[config.mk]
export PLATFORM = asap7
export DESIGN_NAME = time_counter_p
export DESIGN_NICKNAME = d
export VERILOG_FILES = /design/src/rtl/time_pkg.sv /design/src/rtl/count_split.sv /design/src/rtl/time_counter_p.sv
export SDC_FILE = /design/constraint.sdc
export NUM_CORES = 1
export LEC_CHECK = 0
export BUFFER_PORTS_ARGS = -buffer_cell BUFx2_ASAP7_75t_R
export CAP_MARGIN = 20
export CORE_MARGIN = 2.5
export CORE_UTILIZATION = 34
export CORNER = TC
export CTS_CLUSTER_DIAMETER = 15
export DETAILED_ROUTE_END_ITERATION = 6
export PLACE_DENSITY_LB_ADDON = 0.25
export SLEW_MARGIN = 15
export SYNTH_ARGS = -nofsm -noshare
export SYNTH_HDL_FRONTEND = slang
export SYNTH_SLANG_ARGS = --single-unit
[constraint.sdc]
# times in ps, capacitances in fF
create_clock -name CLOCK -period 970 [get_ports CLOCK]
set_clock_uncertainty 15 [all_clocks]
set_input_delay 145.5 -clock CLOCK [delete_from_list [all_inputs] [get_ports CLOCK]]
set_output_delay 145.5 -clock CLOCK [all_outputs]
set_load 1 [all_outputs]
[src/rtl/time_pkg.sv]
// time_pkg: shared state encoding and time constants for the time counter family.
package time_pkg;
    typedef enum logic [1:0] {ST_SET, ST_RUN, ST_EXPIRED} state_t;
    localparam int SECS_PER_MIN = 60;
    localparam int MOD_HOUR = 3600;
endpackage

[src/rtl/count_split.sv]
// count_split: combinational split of a seconds count into minutes and seconds.
module count_split
    import time_pkg::*;
#(
    parameter int W  = 12,
    parameter int MW = 7
) (
    input  logic [W-1:0]  i_count,
    output logic [MW-1:0] o_min,
    output logic [5:0]    o_sec
);
    logic [W-1:0] w_min;
    logic [W-1:0] w_sec;
    assign w_min = i_count / W'(SECS_PER_MIN);
    assign w_sec = i_count % W'(SECS_PER_MIN);
    assign o_min = MW'(w_min);
    assign o_sec = w_sec[5:0];
endmodule

[src/rtl/time_counter_p.sv]
// time_counter_p: modulo-MOD up/down time counter advanced by a 1 Hz tick,
// with validated set-mode loading, wrap pulse and countdown expiry.
module time_counter_p
    import time_pkg::*;
#(
    parameter int MOD          = MOD_HOUR,
    parameter int W            = 12,
    parameter int MW           = 7,
    parameter int STOP_AT_ZERO = 0,
    parameter int RESET_VALUE  = 0
) (
    input  logic          CLOCK,
    input  logic          RESET_N,
    input  logic          TICK,
    input  logic          ENABLE,
    input  logic          TIME_FLOWS,
    input  logic          DIR,
    input  logic [W-1:0]  SET_TIME,
    output logic [W-1:0]  count,
    output logic          WRAP,
    output logic          EXPIRED,
    output logic          SET_CLAMPED,
    output logic [MW-1:0] MIN_OUT,
    output logic [5:0]    SEC_OUT
);
    localparam logic [W-1:0] MAX = W'(MOD - 1);

    state_t       r_state, w_state;
    logic [W-1:0] r_count, w_count;
    logic         r_wrap, w_wrap;
    logic         r_expired, w_expired;
    logic         r_clamped, w_clamped;
    logic         w_tick;

    assign w_tick = TICK & TIME_FLOWS;

    always_ff @(posedge CLOCK or negedge RESET_N) begin
        if (!RESET_N) begin
            r_state   <= ST_SET;
            r_count   <= W'(RESET_VALUE);
            r_wrap    <= 1'b0;
            r_expired <= 1'b0;
            r_clamped <= 1'b0;
        end else begin
            r_state   <= w_state;
            r_count   <= w_count;
            r_wrap    <= w_wrap;
            r_expired <= w_expired;
            r_clamped <= w_clamped;
        end
    end

    always_comb begin
        w_state   = r_state;
        w_count   = r_count;
        w_wrap    = 1'b0;
        w_expired = r_expired;
        w_clamped = r_clamped;
        if (!ENABLE) begin
            w_state   = ST_SET;
            w_count   = (SET_TIME > MAX) ? MAX : SET_TIME;
            w_clamped = SET_TIME > MAX;
            w_expired = 1'b0;
        end else begin
            case (r_state)
                ST_SET: w_state = ST_RUN;
                ST_RUN: begin
                    if (w_tick && !DIR) begin
                        w_count = (r_count == MAX) ? '0 : r_count + 1'b1;
                        w_wrap  = r_count == MAX;
                    end else if (w_tick && r_count != '0) begin
                        w_count = r_count - 1'b1;
                        if (STOP_AT_ZERO != 0 && r_count == W'(1)) begin
                            w_expired = 1'b1;
                            w_state   = ST_EXPIRED;
                        end
                    end else if (w_tick && STOP_AT_ZERO != 0) begin
                        w_expired = 1'b1;
                        w_state   = ST_EXPIRED;
                    end else if (w_tick) begin
                        w_count = MAX;
                        w_wrap  = 1'b1;
                    end
                end
                ST_EXPIRED: w_state = ST_EXPIRED;
                default: w_state = ST_SET;
            endcase
        end
    end

    assign count       = r_count;
    assign WRAP        = r_wrap;
    assign EXPIRED     = r_expired;
    assign SET_CLAMPED = r_clamped;

    count_split #(.W(W), .MW(MW)) u_split (
        .i_count (r_count),
        .o_min   (MIN_OUT),
        .o_sec   (SEC_OUT)
    );
endmodule

==> metrics.csv, run 1 <==
stage,metric,value,unit
status,status,"finished, final reports clean",
pwr,Worst VDD drop,0.7820,mV
cells_and_area,P&R area growth vs syn,11.18,%
route,total number of vias,3015,
floorplanning,initial core utilization,0.3498,
route,ANT nets after route,0,
route,Routed WL,872,um
floorplanning,site row count,37,
clock_network,TritonCTS Buffers,3,
cells_and_area,Final #Nets,364,
hold_path,HP Start,r_state[1]$_DFFE_PN0P_,
hold_path,destination of the worst hold path,r_state[0]$_DFFE_PN0P_,
timing,Worst Tran Pin Value,185.5,ps
yosys,synth warn,1,
clock_network,hold-fix buffer count after cts,0,
timing,Worst slew margin,0.4203,
floorplanning,core area,101.4,sq um
yosys,Synth Area per Inst,0.1148,sq um
route,M4 wire length,96,um
yosys,post-synth top area share,0.1710,
worst_setup_path,Reg2Reg Capture Point,count[3]$_DFFE_PN0P_,
yosys,post-synthesis sequential area ratio,0.1710,
place,DP HPWL,680.4,um
timing,max-slew violation count,0,
worst_setup_path,r2r setup slk,507,ps
route,wl on M2,326,um
hold_path,Min-Delay Path Class,reg -> reg,
timing,Tmin final,739.2,ps
worst_setup_path,Setup crit start kind,register,
cells_and_area,# diodes,0,
yosys,ranking of synthesized cells by area,"DFFASRHQNx1 (17%), AO21x1 (7.4%), NAND2x1 (5.2%)",
place,routability cong.,0.5397,
worst_setup_path,crit-path max FO,22,
route,M3 WL post-DR,413,um
clock_network,post_cts resized,0,
global_route,pin count of the biggest net entering global routing,23,
timing,final-report setup violation count,0,
clock_network,clk sink count,16,
global_route,first-pass GRT wire length,1.383,mm
yosys,Commonest cells post-synth,"AO21x1 (30), INVx1 (26), NAND2x1 (21), AND3x1 (20), BUFx2 (20)",
worst_setup_path,crit path DAT,579,ps
yosys,"Top FF cell, synth",DFFASRHQNx1,
route,# DRC,0,
pwr,Pleak,27.22,nW
worst_setup_path,Worst R2R Path Depth,9,
place,# port buffers,44,
worst_setup_path,Worst EP required,810,ps
yosys,register bit count reported by yosys,16,
global_route,GRT Resource Usage Total,0.04482,
floorplanning,chip height,15.21,um
timing,fmax,1.353,GHz
yosys,largest area contributor in the netlist,DFFASRHQNx1,
job,Max Cap Viol,0,
timing,setup TNS,0,ps
worst_setup_path,RR Startpoint,count[2]$_DFFE_PN0P_,
cells_and_area,multi-input logic area,25.62,sq um
clock_network,CTS tree,done,
route,first-pass iteration count of the detailed router,3,
cells_and_area,Filler Cells Inserted,593,
route,vias per inst,7.196,
timing,Hold Slack,52.44,ps
cells_and_area,share of cells above drive strength 1,0.3623,
clock_network,CTS H-tree depth,1,
clock_network,Post-CTS Setup Bufs,0,
global_route,aggregate global routing overflow,0,
clock_network,clock slew at reported path FFs,32,ps
clock_network,Clock Root Buffer,BUFx2,
hold_path,Min-Delay Path Depth,1,
clock_network,Worst-Skew Late Latency,46,ps
yosys,synthesized area,35.47,sq um
floorplanning,chip width,15.21,um
yosys,post-synthesis async set-or-reset flop share,1.000,
worst_setup_path,Setup CP Type,reg -> out,
yosys,most frequent cell after synthesis,AO21x1,
floorplanning,io pins,46,
worst_setup_path,CP endpoint kind,output port,
global_route,vias in the first global route,2715,
route,violation count after the first detailed-route iteration,88,
pwr,power per cell area,2620,nW/um^2
clock_network,Clock Path Buffers,2,
floorplanning,die area,231.5,sq um
timing,"Hold Vio Cnt, Final",0,
route,Routed WL per cell,2.081,um
cells_and_area,register area,6.065,sq um
route,DR top layer,M5,
timing,RSZ-0062 raised after global routing,false,
yosys,Synth cell types,45,
timing,fin crit share,0.7621,
yosys,Cells after Synth,309,
worst max-delay path: stages (launching register included):
cell         delay (ps)
DFFASRHQNx1         141
INVx1                50
AND4x1               30
OR4x2                51
OA211x2              38
OAI21x1              26
AND3x4               35
AO211x2              39
NOR2x2               18
OA211x2              45
AO221x2              35
BUFx2                20
sequential cells by signal, summed over array words and instances, names as in the netlist:
signal       flops
WRAP             1
r_state          2
SET_CLAMPED      1
count           12
power by group:
part           switching (mW)  internal, mW  total, mW
Clock                 0.00686       0.00664     0.0135
Sequential            0.00786        0.0166     0.0244
Combinational          0.0320        0.0333     0.0654
cell usage in the layout (no fill, tap or decap), drive strengths merged, types with 8 or more instances in the layout:
| cell | synthesis | routed |
|---|---|---|
| OA211 | 9 | 9 |
| NAND2 | 21 | 21 |
| DFFASRHQN | 16 | 16 |
| OAI21 | 11 | 11 |
| TIEHI | 1 | 16 |
| NOR2 | 16 | 16 |
| AO32 | 9 | 9 |
| BUF | 27 | 48 |
| AO221 | 12 | 12 |
| OR2 | 10 | 10 |
| AND2 | 18 | 18 |
| XNOR2 | 8 | 8 |
| AND3 | 21 | 21 |
| OA21 | 13 | 13 |
| INV | 28 | 28 |
| AO21 | 31 | 31 |
| OR3 | 13 | 13 |
cells by family after synthesis:
logic type,after synthesis,synth area share
compound gates,101,0.3333
buf+inv,55,0.1044
other cells,2,0.002466
flops,16,0.1710
simple gates,122,0.3317
xor+xnor,11,0.04973
fa+ha+maj,2,0.007398
routing by layer:
layer  global-route usage  vias to the layer above
M7                      0                        -
M6                      0                        0
M5                0.01180                        0
M4                0.01875                       31
M3                0.08908                      188
M2                0.09771                     1626
M1                      -                     1170
how the worst max path moves through the flow:
stage | start | to | depth (start not counted)
after floorplan | count[6]$_DFFE_PN0P_ | SEC_OUT[5] | 11
after global placement | count[11]$_DFFE_PN0P_ | SEC_OUT[5] | 11
after detailed placement | count[11]$_DFFE_PN0P_ | SEC_OUT[5] | 11
after CTS | count[11]$_DFFE_PN0P_ | SEC_OUT[5] | 11
after global routing | count[11]$_DFFE_PN0P_ | SEC_OUT[5] | 11
final | count[11]$_DFFE_PN0P_ | SEC_OUT[5] | 11
area by class of cell:
type                            count  area share
Timing Repair Buffer               44     0.08133
Tie cell                           17     0.01885
Inverter                           28     0.03179
Clock buffer                        4    0.009982
Tap cell                           74     0.05471
Multi-Input combinational cell    236      0.6495
Sequential cell                    16      0.1538
stage by stage:
stage	area, sq um	util	total power [mW]	std cells	worst slack (ps)
2_1_floorplan	36.13	-	0.08026	324	371.5
3_3_place_gp	39.05	0.3850	0.09075	415	291.6
3_5_place_dp	39.05	0.3850	0.09092	415	286.8
4_1_cts	39.44	0.3889	0.1044	419	229.4
5_1_grt	39.44	0.3889	0.1088	419	207.8
6_report	39.44	0.3889	0.1033	419	230.8
Power figures use the tool's default switching activity.
==> run 2, diff against run 1 <==
clock period = 674 ps   (was 970 ps; I/O delays follow)
==> run 2 against run 1 <==
Compared with the run above: worst hold slack worse by 10 ps; worst setup slack worse by 200 ps; critical path depth is 1 higher; clock power is 42% higher; sequential power is 15% higher; combinational power is 62% higher; via count is 3.3% higher; register-to-register slack worse by 290 ps.
==> metrics.csv, run 2 (synthesized netlist as in run 1, its figures left out) <==
stage,metric,value,unit,change
status,status,"finished, final reports clean",,
clock_network,CTS tree,done,,
floorplanning,core area,101.4,sq um,unchanged
floorplanning,initial core utilization,0.3498,,unchanged
timing,final worst setup slack,30.88,ps,-199.9 ps
pwr,Worst VDD drop,1.199,mV,+53%
floorplanning,site row count,37,,unchanged
job,Max Cap Viol,0,,unchanged
floorplanning,chip height,15.21,um,unchanged
worst_setup_path,crit path DAT,527,ps,-52 ps
global_route,first-pass GRT wire length,1.401,mm,+1.3%
clock_network,clock slew at reported path FFs,30,ps,-2 ps
place,routability cong.,0.5426,,+0.54%
route,total number of vias,3113,,+3.3%
cells_and_area,max FFs per register,12,,unchanged
timing,"Hold Vio Cnt, Final",0,,unchanged
global_route,GRT Resource Usage Total,0.04565,,+0.0008299
clock_network,Clock Root Buffer,BUFx2,,
cells_and_area,"commonest non-fill, non-tap cell in the layout",BUFx2,,
timing,setup TNS,0,ps,unchanged
timing,Worst Tran Pin Value,108.2,ps,-77.28 ps
pwr,Comb power frac,0.693,,+0.060
place,placement-stage worst setup slack,61.54,ps,-225.2 ps
worst_setup_path,Setup crit start kind,register,,
pwr,NetSw,0.06865,mW,+47%
global_route,vias in the first global route,2705,,-0.37%
worst_setup_path,RR Startpoint,count[2]$_DFFE_PN0P_,,
cells_and_area,share of cells above drive strength 1,0.3872,,+0.02487
route,violation count after the first detailed-route iteration,173,,+97%
timing,Tmin final,643.1,ps,
cells_and_area,# diodes,0,,unchanged
worst_setup_path,crit-path max FO,11,,-50%
worst_setup_path,crit path max-delay cell type,DFFASRHQNx1,,
cells_and_area,final core utilization,0.4032,,+0.01438
clock_network,clk sink count,16,,unchanged
cells_and_area,P&R area growth vs syn,15.29,%,
pwr,Power Internal,0.08504,mW,+50%
timing,final-report setup violation count,0,,unchanged
route,first-pass iteration count of the detailed router,4,,+1
place,# port buffers,44,,unchanged
global_route,aggregate global routing overflow,0,,unchanged
worst_setup_path,"delay-heaviest family, CP",compound AO/OA/AOI/OAI gates,,
worst_setup_path,crit path cell chain,BUFx3 -> AO21x1 -> AO221x1 -> AO32x1 -> OR3x1 -> OA211x2 -> AND3x4 -> AO21x2 -> XOR2x2 -> AND3x1 -> OR2x2 -> BUFx2,,
global_route,pin count of the biggest net entering global routing,23,,unchanged
clock_network,Clock Path Buffers,2,,unchanged
route,Routed WL,918,um,+5.3%
worst_setup_path,CP bufs+invs,2,,unchanged
cells_and_area,Final #Nets,378,,+3.8%
worst_setup_path,CP endpoint kind,output port,,
pwr,sequential power share,0.182,,-0.054
clock_network,CTS H-tree depth,1,,unchanged
clock_network,Worst-Skew Late Latency,46,ps,about the same
worst_setup_path,max incr delay on CP,76,ps,-65 ps
floorplanning,io pins,46,,unchanged
place,DP HPWL,727.6,um,+6.9%
worst_setup_path,Setup CP Type,reg -> out,,
route,Routed WL per cell,2.120,um,+1.9%
pwr,clock group share of total power,0.125,,-0.006
pwr,power per cell area,3759,nW/um^2,+43%
pwr,switching part of the total power,0.4466,,-0.006004
route,# DRC,0,,unchanged
timing,fmax,1.555,GHz,
clock_network,post_cts resized,0,,unchanged
clock_network,TritonCTS Buffers,3,,unchanged
timing,RSZ-0062 raised after global routing,false,,
floorplanning,chip width,15.21,um,unchanged
cells_and_area,most frequent cells in the layout,"BUFx2 (47), AO21x1 (30), INVx1 (26), NAND2x1 (21), AND3x1 (20)",,
timing,fin crit share,0.9542,,
timing,max-slew violation count,0,,unchanged
pwr,Pleak,29.27,nW,+7.5%
timing,Worst slew margin,0.6618,,+0.2415
floorplanning,die area,231.5,sq um,unchanged
route,vias per inst,7.189,,about the same
worst_setup_path,Worst EP required,558,ps,-252 ps
route,ANT nets after route,0,,unchanged
hold_path,Min-Delay Path Class,in -> async,,
worst_setup_path,crit path from,count[6]$_DFFE_PN0P_,,
-- run 2: per-layer routing --
metal  vias to the layer above  wire length (um)  track usage
M7                           -                 0            0
M6                           0                 0            0
M5                           0                33      0.01180
M4                          31                96      0.01705
M3                         198               454      0.09218
M2                        1686               333      0.09985
M1                        1198                 -            -
-- run 2: power groups by stage --
stage	Clock (mW)	Combinational [mW]	Sequential, mW
2_1_floorplan	0	0.0895	0.0260
5_1_grt	0.0209	0.113	0.0283
3_5_place_dp	0	0.102	0.0315
3_3_place_gp	0	0.102	0.0314
4_1_cts	0.0197	0.102	0.0308
6_report	0.0192	0.106	0.0280
-- run 2: what timing repair did --
| action | 4_1_cts | 5_1_grt |
|---|---|---|
| setup endpoints to repair | 0 | 4 |
| setup buffers | 0 | 6 |
| hold endpoints to repair | 0 | 0 |
| hold buffers | 0 | 0 |
-- run 2: area by class of cell --
type | instances | area (sq um)
Fill cell | 556 | 60.52
Tap cell | 74 | 2.158
Clock buffer | 4 | 0.3937
Inverter | 28 | 1.254
Tie cell | 17 | 0.7436
Sequential cell | 16 | 6.065
Multi-Input combinational cell | 236 | 25.62
Timing Repair Buffer | 58 | 4.666
-- run 2: worst reg2reg max path, stage delays in order (launching register included) --
cell and delay (ps):
DFFASRHQNx1 107, AND4x1 63, AND2x2 36, AND5x1 48, NAND2x1 18, AND3x1 48
AO32x1 48, OA21x2 24, OA222x2 31, INVx1 9
-- run 2: stage by stage --
step	hold WS [ps]	cells	total power, mW	cell area (sq um)
CTS	42.19	427	0.1523	40.14
finish	42.01	433	0.1537	40.90
global placement	53.49	423	0.1329	39.75
floorplan	52.06	324	0.1155	36.13
detailed placement	54.40	423	0.1333	39.75
global route	40.46	433	0.1617	40.90
-- run 2: final timing paths --
check                                         end  slack (ps)  cells past startpoint
max                                    MIN_OUT[0]          31                     12
min                          count[8]$_DFFE_PN0P_          42                      1
max reg2reg                  count[3]$_DFFE_PN0P_         215                      9
min reg2reg                r_state[0]$_DFFE_PN0P_          53                      1
max in group asynchronous    count[5]$_DFFE_PN0P_         577                      1
min in group CLOCK         r_state[0]$_DFFE_PN0P_          53                      1
==> run 3, diff against run 2 <==
--- a/config.mk
+++ b/config.mk
@@ -9,5 +9,5 @@
 export CAP_MARGIN = 20
-export CORE_MARGIN = 2.5
 export CORE_UTILIZATION = 34
 export CORNER = TC
+export CTS_BUF_LIST = BUFx16f_ASAP7_75t_R
 export CTS_CLUSTER_DIAMETER = 15
==> constraint.sdc (replaced) <==
# times in ps, capacitances in fF
create_clock -name CLOCK -period 674 [get_ports CLOCK]
set_clock_uncertainty 15 [all_clocks]
set_input_delay 33.7 -clock CLOCK [delete_from_list [all_inputs] [get_ports CLOCK]]
set_output_delay 33.7 -clock CLOCK [all_outputs]
set_load 1 [all_outputs]
==> run 3 against run 2 <==
Compared with the run above: die area decreased by 36%; core utilization decreased by 0.49 points; non-clock buffer count is 10 lower; wire length decreased by 13%; power is 13% higher; combinational power is 9.9% lower.
==> metrics.csv, run 3 (synthesized netlist as in run 1, its figures left out) <==
stage,metric,value,unit,change
status,status,"finished, final reports clean",,
timing,Worst slew margin,0.5579,,-0.1039
place,DP HPWL,622.3,um,-14%
hold_path,Min-Delay Path Class,in -> reg,,
floorplanning,die area,149.2,sq um,-36%
cells_and_area,P&R area growth vs syn,13.89,%,
route,Routed WL per cell,1.898,um,-10%
cells_and_area,most frequent cells in the layout,"BUFx2 (45), AO21x1 (30), INVx1 (26), NAND2x1 (21), AND3x1 (20)",,
timing,Hold Slack,5.088,ps,-36.92 ps
cells_and_area,share of cells above drive strength 1,0.3696,,-0.01756
job,Max Cap Viol,0,,unchanged
route,M4 wire length,58,um,-40%
clock_network,CTS tree,done,,
timing,"Hold Vio Cnt, Final",0,,unchanged
timing,final worst setup slack,75.75,ps,+44.86 ps
worst_setup_path,Setup crit start kind,register,,
floorplanning,initial core utilization,0.3498,,unchanged
worst_setup_path,crit-path max FO,16,,+5
worst_setup_path,crit path DAT,550,ps,+23 ps
global_route,GRT Resource Usage Total,0.06502,,+0.01938
clock_network,post_cts resized,0,,unchanged
worst_setup_path,Worst EP required,625,ps,+67 ps
clock_network,CTS H-tree depth,1,,unchanged
timing,Tmin final,598.3,ps,-44.86 ps
route,violation count after the first detailed-route iteration,93,,-46%
global_route,vias in the first global route,2747,,+1.6%
timing,final-report setup violation count,0,,unchanged
timing,Worst Tran Pin Value,141.5,ps,+33.25 ps
route,wl on M2,321,um,-3.6%
clock_network,Clock Path Buffers,2,,unchanged
clock_network,Clock Root Buffer,BUFx16f,,
timing,max-slew violation count,0,,unchanged
cells_and_area,Filler Cells Inserted,559,,+0.54%
clock_network,clk sink count,16,,unchanged
cells_and_area,Final #Nets,368,,-2.6%
cells_and_area,"commonest non-fill, non-tap cell in the layout",BUFx2,,
route,# DRC,0,,unchanged
route,first-pass iteration count of the detailed router,3,,-1
place,routability cong.,0.5341,,-1.6%
floorplanning,chip height,12.21,um,-20%
cells_and_area,max FFs per register,12,,unchanged
worst_setup_path,Setup CP Type,reg -> out,,
place,placed cell area,39.31,sq um,-1.1%
pwr,Worst VDD drop,1.836,mV,+53%
clock_network,TritonCTS Buffers,3,,unchanged
pwr,power per cell area,4296,nW/um^2,+14%
place,Placed Cells,418,,-1.2%
place,placement-stage worst setup slack,117.0,ps,+55.49 ps
route,vias per inst,7.128,,-0.86%
route,total number of vias,3015,,-3.1%
worst_setup_path,CP endpoint kind,output port,,
floorplanning,core area,101.4,sq um,unchanged
floorplanning,site row count,37,,unchanged
clock_network,clock slew at reported path FFs,10,ps,-20 ps
timing,fin crit share,0.8876,,-0.06656
clock_network,Worst-Skew Late Latency,37,ps,-8 ps
route,M3 WL post-DR,399,um,-12%
floorplanning,chip width,12.21,um,-20%
pwr,Pleak,28.77,nW,-1.7%
floorplanning,io pins,46,,unchanged
cells_and_area,final core utilization,0.3984,,-0.004888
timing,fmax,1.672,GHz,+7.5%
timing,setup TNS,0,ps,unchanged
place,# port buffers,44,,unchanged
global_route,aggregate global routing overflow,0,,unchanged
global_route,first-pass GRT wire length,1.303,mm,-7.0%
global_route,pin count of the biggest net entering global routing,23,,unchanged
route,Routed WL,803,um,-13%
route,ANT nets after route,0,,unchanged
cells_and_area,"Design Area, Final",40.40,sq um,-1.2%
pwr,Final Power,0.1736,mW,+13%
timing,RSZ-0062 raised after global routing,false,,
cells_and_area,# diodes,0,,unchanged
cells_and_area,final non-filler cell total,423,,-2.3%
run 3: cell count changes in the layout (fill, tap and decap cells not counted):
cell	before	now
INVx2	2	3
BUFx8	1	0
BUFx3	10	3
BUFx16f	0	3
BUFx2	47	45
BUFx6f	4	0
run 3: path summary, 6_finish.rpt:
check / cells past startpoint / end / from / slack (ps)
worst min register to register: 1 / r_state[0]$_DFFE_PN0P_ / r_state[1]$_DFFE_PN0P_ / 54
worst min-delay path: 2 / count[10]$_DFFE_PN0P_ / SET_TIME[10] / 5
min in group asynchronous: 2 / SET_CLAMPED$_DFFE_PN0N_ / RESET_N / 6
worst max-delay path: 11 / SEC_OUT[5] / count[9]$_DFFE_PN0P_ / 76
max in group asynchronous: 2 / count[6]$_DFFE_PN0P_ / RESET_N / 619
worst max register to register: 9 / count[3]$_DFFE_PN0P_ / count[2]$_DFFE_PN0P_ / 212
run 3: metal layers:
| metal | track usage | part of all wire | up-vias |
|---|---|---|---|
| M7 | 0 | 0 | - |
| M3 | 0.1343 | 0.50 | 156 |
| M6 | 0 | 0 | 0 |
| M2 | 0.1534 | 0.40 | 1651 |
| M4 | 0.01230 | 0.072 | 30 |
| M5 | 0.01437 | 0.030 | 0 |
| M1 | - | - | 1178 |
run 3: cell type report:
type,count,area [sq um],share of cell area
multi-input combinational,236,25.62,0.6341
sequential,16,6.065,0.1501
timing repair buffer,48,3.543,0.08769
tap,74,2.158,0.05341
inverter,28,1.254,0.03104
clock buffer,3,0.9623,0.02382
tie,17,0.7436,0.01840
clock inverter,1,0.05832,0.001444
run 3: what timing repair did:
| action | 4_1_cts | 5_1_grt |
|---|---|---|
| hold buffers | 1 | 0 |
| hold endpoints to repair | 16 | 0 |
| setup endpoints to repair | 0 | 0 |
| setup buffers | 0 | 0 |
run 3: report_power, final:
part / switching (mW) / internal, mW
logic: 0.0469 / 0.0486
registers: 0.0102 / 0.0241
clock network: 0.0125 / 0.0312
run 3: critical path, stage by stage (launching register included):
cell and delay (ps):
DFFASRHQNx1 109, OR2x2 53, OA211x2 34, OR4x2 55
OA211x2 38, OAI21x1 26, AND3x4 36, AO211x2 38
NOR2x2 18, OA211x2 46, AO221x2 35, BUFx2 20
